--- src/rtl/timer_counter.sv ---
// Clock-divided 8-bit up/down timer core: a 4-bit prescaler produces the count
// tick and the counter raises one-cycle overflow/underflow pulses on wrap.
module timer_counter (
    input  logic       PCLK,
    input  logic       PRESETn,
    input  logic       EN_IN,
    input  logic       LOAD_IN,
    input  logic [7:0] TDR_IN,
    input  logic       UP_DOWN_IN,
    input  logic [1:0] CLK_SEL_IN,
    output logic [7:0] TCNT_OUT,
    output logic       OVF_OUT,
    output logic       UNDF_OUT
);

    logic [3:0] psc_r;
    logic [3:0] psc_nxt_s;
    logic [7:0] tcnt_r;
    logic [7:0] tcnt_nxt_s;
    logic       ovf_r;
    logic       ovf_nxt_s;
    logic       undf_r;
    logic       undf_nxt_s;
    logic       psc_match_s;
    logic       tick_s;

    // Prescaler compare: low CLK_SEL_IN+1 bits of the prescaler all ones.
    always_comb begin
        psc_match_s = 1'b0;
        case (CLK_SEL_IN)
            2'b00:   psc_match_s = psc_r[0];
            2'b01:   psc_match_s = &psc_r[1:0];
            2'b10:   psc_match_s = &psc_r[2:0];
            2'b11:   psc_match_s = &psc_r[3:0];
            default: psc_match_s = 1'b0;
        endcase
    end

    assign tick_s = EN_IN & ~LOAD_IN & psc_match_s;

    // Next-state for prescaler, counter and wrap pulses; load beats any tick.
    always_comb begin
        psc_nxt_s  = 4'd0;
        tcnt_nxt_s = tcnt_r;
        ovf_nxt_s  = 1'b0;
        undf_nxt_s = 1'b0;
        if (LOAD_IN || !EN_IN) begin
            psc_nxt_s = 4'd0;
        end else begin
            psc_nxt_s = psc_r + 4'd1;
        end
        if (LOAD_IN) begin
            tcnt_nxt_s = TDR_IN;
        end else if (tick_s && !UP_DOWN_IN) begin
            tcnt_nxt_s = tcnt_r + 8'd1;
            ovf_nxt_s  = (tcnt_r == 8'hFF);
        end else if (tick_s) begin
            tcnt_nxt_s = tcnt_r - 8'd1;
            undf_nxt_s = (tcnt_r == 8'h00);
        end else begin
            tcnt_nxt_s = tcnt_r;
        end
    end

    // State registers with asynchronous clear.
    always_ff @(posedge PCLK or negedge PRESETn) begin
        if (!PRESETn) begin
            psc_r  <= 4'd0;
            tcnt_r <= 8'h00;
            ovf_r  <= 1'b0;
            undf_r <= 1'b0;
        end else begin
            psc_r  <= psc_nxt_s;
            tcnt_r <= tcnt_nxt_s;
            ovf_r  <= ovf_nxt_s;
            undf_r <= undf_nxt_s;
        end
    end

    assign TCNT_OUT = tcnt_r;
    assign OVF_OUT  = ovf_r;
    assign UNDF_OUT = undf_r;

endmodule

--- config.mk ---
export PLATFORM = ihp-sg13g2
export DESIGN_NAME = timer_counter
export DESIGN_NICKNAME = d
export VERILOG_FILES = /design/src/rtl/timer_counter.sv
export SDC_FILE = /design/constraint.sdc
export NUM_CORES = 1
export LEC_CHECK = 0
export BUFFER_PORTS_ARGS = -buffer_cell sg13g2_buf_2
export CORE_MARGIN = 25
export CORE_UTILIZATION = 41
export DETAILED_ROUTE_END_ITERATION = 12
export GPL_TIMING_DRIVEN = 0
export PLACE_DENSITY = 0.71
export SYNTH_ARGS = -nofsm -noshare
export SYNTH_HDL_FRONTEND = slang
export SYNTH_SLANG_ARGS = --single-unit
--- constraint.sdc ---
create_clock -name PCLK -period 1.5 [get_ports PCLK]
set_clock_uncertainty 0.2 [all_clocks]
set_input_delay 0.225 -clock PCLK [delete_from_list [all_inputs] [get_ports PCLK]]
set_output_delay 0.225 -clock PCLK [all_outputs]
set_load 0.03 [all_outputs]
==> flow_summary.yaml, run 1 <==
timing:
  slew_headroom_pct: 90.3
  hold_viol_final: 0
  min_period_over_period_pct: 87.9
  setup_viol: 0
  finalCriticalPeriod_ns: 1.32
  drv_fanout: 0
  slew_violations: 0
  fmax_mhz: 758
  fin_ws_ns: 0.182
  finalSetupTns_ns: 0
  rsz0062_at_grt: "false"
  worst_pin_slew_ns: 0.242
placed_design:
  io_buffers: 24
  hpwl_um: 2850
  dp_slack_ns: 0.158
  gp_congestion: 0.501
synthesis:
  yosys_warnings: 1
  synth_top_area_share_pct: 43.1
  ys_ff_latch: 14
  synth.distinct_cells: 28
  syn_nets: 120
  synth_area_leader_cell: "dfrbpq_1"
  synth_area_per_cell_sq_um: 15.2
  yosysSeqAreaShare_pct: 43.1
  synthCells: 105
  syn_area_sq_mm: 0.00159
  synth_area_leaders: "dfrbpq_1 (43%), nand3_1 (6.3%), nand2_1 (4.6%)"
  synth-main-ff-cell: "dfrbpq_1"
floorplanning:
  tap_cells: 0
  num_rows: 16
  die_area_sq_mm: 0.0126
  coreArea_sq_mm: 0.00372
  ioPinCount: 25
  die_x_um: 112
  start_util_pct: 42.8
  die_h_um: 112
cells_and_area:
  nNetsFinal: 153
  syn_to_final_growth_pct: 17.2
  antennaDiodeCount: 0
  finish.utilization_pct: 50.2
  drive_gt1_share_pct: 25.0
cts:
  cts.sinks: 14
  path_clk_slew_ns: 0.08
  cts_setup_buffers: 0
  clkLatencyLatePin_ns: 0.18
  postCtsResizedCells: 0
  htreeDepth: 1
  cts_hold_buffers: 0
  cts_inserted_buffers: 3
  tritoncts: "built"
  cts_buffer_depth: 2
  cts_root_buffer: "buf_2"
critical_path:
  cp_max_fo: 8
  startpoint: "TCNT_OUT[3]$_DFFE_PN0P_"
  crit_path_start_kind: "flop"
  critPathMaxStageDelay_ns: 0.21
  rr_startpoint: "TCNT_OUT[3]$_DFFE_PN0P_"
  critPathKind: "flop to flop"
  worstPathCellList: "buf_4 > buf_1 > and4_1 > and3_1 > nor4_1 > o21ai_1 > nand3_1"
  end_kind: "flop"
  critical_path.slowest_cell: "dfrbpq_1"
  worstPathArrival_ns: 1.18
  critical_path_required_ns: 1.36
  rrSetupSlack_ns: 0.18
routing:
  remaining_drc_errors: 0
  drtAntennaViolNets: 0
  vias: 847
  via_per_inst: 6.23
  routed_wirelength_um: 3460
  wl_per_cell_um: 25.5
  drt-initial-drc-count: 63
  dr.pass1.iters: 4
pwr:
  switching_share_pct: 21.3
  power_frac_comb_pct: 16.0
  vdd_ir_drop_max_v: 0.00585
  p_switching_mw: 0.166
  leakagePower_nw: 120
  powerDensity_mw_per_mm2: 418
  seq_power_share_pct: 69.1
  p_int_mw: 0.614
  power.share.clock_pct: 14.9
global_route:
  grt_max_degree: 9
  antenna_found_initial: 0
  grt_overflow: 0
  grt_pass1_vias: 886
  grt_pass1_wl_um: 5540
  grt_usage_pct: 3.96
min_path:
  hold_path_class: "primary input to flop"
  min_from: "TDR_IN[6]"
job:
  cap_viol_max_count: 0
run_status:
  outcome: "completed"
[worst max-delay path: cells and delay by family, from the launching register on]
family | cells | cell delay [ns]
AO/OA/AOI/OAI | 1 | 0.09
buffers and inverters | 2 | 0.23
flip-flops | 1 | 0.21
AND/OR/NAND/NOR | 4 | 0.47
[flip-flops by register name, summed over array words and instances, names as in the netlist]
register,count
TCNT_OUT,8
psc_r,4
OVF_OUT,1
UNDF_OUT,1
[synthesized netlist by cell type, types with 2 or more instances]
| cell type | n |
|---|---|
| a21o_1 | 4 |
| a21oi_1 | 5 |
| a22oi_1 | 3 |
| and2_1 | 3 |
| and3_1 | 5 |
| buf_4 | 2 |
| dfrbpq_1 | 14 |
| inv_1 | 6 |
| nand2_1 | 10 |
| nand2b_1 | 3 |
| nand3_1 | 11 |
| nand4_1 | 3 |
| nor2_1 | 7 |
| nor2b_1 | 2 |
| nor2b_2 | 2 |
| nor4_1 | 3 |
| o21ai_1 | 6 |
| or3_1 | 3 |
| xnor2_1 | 3 |
| xor2_1 | 2 |
[layer usage]
metal,vias to the layer above,routed length (um),global-route usage [%],part of all wire [%]
Metal5,-,0,0,0
Metal4,0,115,0,3.3
Metal3,25,1430,5.69,41
Metal2,377,1920,10.8,55
Metal1,445,-,-,-
[power groups by stage]
stage,clock (mW),combinational [mW],sequential [mW]
after floorplan,0,0.0567,0.564
after global placement,0,0.117,0.548
after detailed placement,0,0.126,0.549
after CTS,0.120,0.126,0.538
after global routing,0.132,0.139,0.541
final,0.116,0.125,0.539
[cells by family (layout without fill, tap and decap cells)]
| group | count (synthesis) | count (layout) | share of synthesized area [%] |
|---|---|---|---|
| simple gates | 58 | 58 | 34.9 |
| compound gates | 19 | 19 | 12.4 |
| flops | 14 | 14 | 43.1 |
| buf+inv | 8 | 39 | 3.88 |
| xor+xnor | 5 | 5 | 4.56 |
| mux | 1 | 1 | 1.14 |
[cell usage in the layout (no fill, tap or decap), types with 4 or more instances in the layout]
master / count
nand3_1: 11
inv_1: 6
buf_1: 4
o21ai_1: 6
a21o_1: 4
dfrbpq_1: 14
a21oi_1: 5
nor2_1: 7
and3_1: 5
nand2_1: 10
buf_2: 27
[final timing paths]
path,to,cells after the start
worst max register to register,TCNT_OUT[7]$_DFFE_PN0P_,7
worst max-delay path,TCNT_OUT[7]$_DFFE_PN0P_,7
worst min register to register,psc_r[0]$_DFF_PN0_,1
worst min-delay path,TCNT_OUT[6]$_DFFE_PN0P_,3
max in group asynchronous,psc_r[1]$_DFF_PN0_,2
min in group asynchronous,TCNT_OUT[3]$_DFFE_PN0P_,2
[final cells by class]
class / count / area, sq um
Buffer: 2 / 29.0
Clock buffer: 3 / 27.2
Fill cell: 241 / 1850
Inverter: 6 / 32.7
Multi-Input combinational cell: 83 / 844
Sequential cell: 14 / 686
Timing Repair Buffer: 28 / 247
[stage by stage]
step                area, sq um  total power [mW]  hold slack (ns)  std cells
floorplan                  1590             0.621           0.0827        105
global placement           1810             0.666            0.103        129
detailed placement         1840             0.675            0.113        133
CTS                        1870             0.784           0.0152        136
global route               1870             0.812           0.0256        136
finish                     1870             0.780           0.0190        136
Power figures use the tool's default switching activity.
==> run 2: changes to the inputs <==
Clock period 1.5 ns to 1.3 ns, I/O delays scaled along.
==> flow_summary.yaml, run 2 (synthesis results as in run 1) <==
run_status:
  outcome: "completed"
placed_design:
  dp_cells: 133
  dp_slack_ns: -0.0120
  io_buffers: 24
  gp_congestion: 0.501
  hpwl_um: 2850
routing:
  metal4_length_um: 110
  via_per_inst: 6.13
  dr.pass1.iters: 4
  remaining_drc_errors: 0
  drtAntennaViolNets: 0
  drt-initial-drc-count: 72
  routed-wl-metal3_um: 1460
  wl_per_cell_um: 25.2
  metal2Wirelength_um: 2040
  routed_wirelength_um: 3610
  vias: 876
cells_and_area:
  drive_gt1_share_pct: 29.4
  largest_reg_flops: 8
  syn_to_final_growth_pct: 24.3
  stdcell_count: 143
  nNetsFinal: 160
  mostFrequentLayoutCell: "buf_2"
  finish.utilization_pct: 53.2
  final_cell_mix: "buf_2 (27), nand3_1 (11), nand2_1 (10), dfrbpq_1 (9), buf_1 (7)"
  antennaDiodeCount: 0
critical_path:
  rr_worst_depth: 6
  cp_max_fo: 5
  rrSetupSlack_ns: 0.05
  critPathKind: "flop to flop"
  end_kind: "flop"
  critical_path_required_ns: 1.16
  rr_startpoint: "psc_r[0]$_DFF_PN0_"
  worstPathArrival_ns: 1.11
  crit_path_start_kind: "flop"
  timing.rr.end: "TCNT_OUT[7]$_DFFE_PN0P_"
global_route:
  antenna_found_initial: 0
  grt_overflow: 0
  grt_pass1_vias: 903
  grt_max_degree: 9
  grt_pass1_wl_um: 5650
  grt_usage_pct: 4.03
timing:
  fmax_mhz: 801
  drv_fanout: 0
  slew_violations: 0
  hold_viol_final: 0
  worst_pin_slew_ns: 0.255
  fin_ws_ns: 0.0512
  finalCriticalPeriod_ns: 1.25
  setup_viol: 0
  min_period_over_period_pct: 96.1
  slew_headroom_pct: 89.8
pwr:
  powerDensity_mw_per_mm2: 466
  finalPower_mw: 0.921
  leakagePower_nw: 116
  vdd_ir_drop_max_v: 0.00857
cts:
  path_clk_slew_ns: 0.08
  tritoncts: "built"
  cts_inserted_buffers: 3
  htreeDepth: 1
  cts_buffer_depth: 2
  cts.sinks: 14
  cts_root_buffer: "buf_2"
  clkLatencyLatePin_ns: 0.18
floorplanning:
  tap_cells: 0
  start_util_pct: 42.8
  die_x_um: 112
  num_rows: 16
  ioPinCount: 25
  die_h_um: 112
  coreArea_sq_mm: 0.00372
  die_area_sq_mm: 0.0126
min_path:
  hold_path_class: "primary input to flop"
  min_to: "TCNT_OUT[3]$_DFFE_PN0P_"
  holdPathStages: 3
  min_from: "TDR_IN[3]"
job:
  cap_viol_max_count: 0
[run 2: changes by cell type in the layout (fill, tap and decap cells not counted), sizes merged]
cell / before / now
dlygate4sd3: 0 / 3
buf: 33 / 37
[run 2: final cells by class]
type | instances | area [sq um]
sequential | 14 | 695
multi-input combinational | 83 | 853
buffer | 2 | 29.0
fill | 233 | 1740
timing repair buffer | 35 | 341
clock buffer | 3 | 27.2
inverter | 6 | 32.7
[run 2: report_power, final]
part	switching [mW]	internal [mW]
registers	0.0214	0.605
clock network	0.0887	0.0467
logic	0.0877	0.0716
[run 2: worst max-delay path by stage]
stage                                  startpoint                 endpoint  slack (ns)  cells after the start
final                          psc_r[0]$_DFF_PN0_  TCNT_OUT[7]$_DFFE_PN0P_        0.05                      6
after global routing      TCNT_OUT[3]$_DFFE_PN0P_  TCNT_OUT[7]$_DFFE_PN0P_       -0.03                      7
after CTS                      psc_r[0]$_DFF_PN0_  TCNT_OUT[2]$_DFFE_PN0P_        0.03                      5
after detailed placement                  LOAD_IN  TCNT_OUT[2]$_DFFE_PN0P_       -0.01                      6
after global placement                    LOAD_IN  TCNT_OUT[2]$_DFFE_PN0P_        0.03                      6
after floorplan           TCNT_OUT[0]$_DFFE_PN0P_  TCNT_OUT[6]$_DFFE_PN0P_        0.04                      5
[run 2: repair_timing]
item | 4_1_cts | 5_1_grt
pin swaps | 1 | 6
endpoints found under the setup margin | 2 | 7
setup buffers | 1 | 3
resized for setup | 1 | 9
hold buffers | 3 | 0
hold endpoints to repair | 3 | 0
[run 2: per-stage QoR]
stage / instance area, sq um / hold slack [ns] / TNS [ns]
final: 1980 / 0.0125 / 0
after global routing: 1980 / 0.00306 / -0.0385
after CTS: 1920 / 0.00671 / 0
after detailed placement: 1840 / 0.113 / -0.0120
after global placement: 1810 / 0.103 / 0
after floorplan: 1590 / 0.0827 / 0
[run 2: worst max-delay path: stages, from the launching register on]
cell      delay [ns]
dfrbpq_2        0.23
nand3b_1        0.15
a21o_1          0.18
buf_1           0.08
nor4_1          0.16
o21ai_1         0.09
nand3_1         0.04
[run 2: layer usage]
layer   GRT usage, %  vias up  share of wire (%)
Metal1             -      457                  -
Metal2          11.1      401                 56
Metal3          5.72       18                 40
Metal4             0        0                3.0
Metal5             0        -                  0
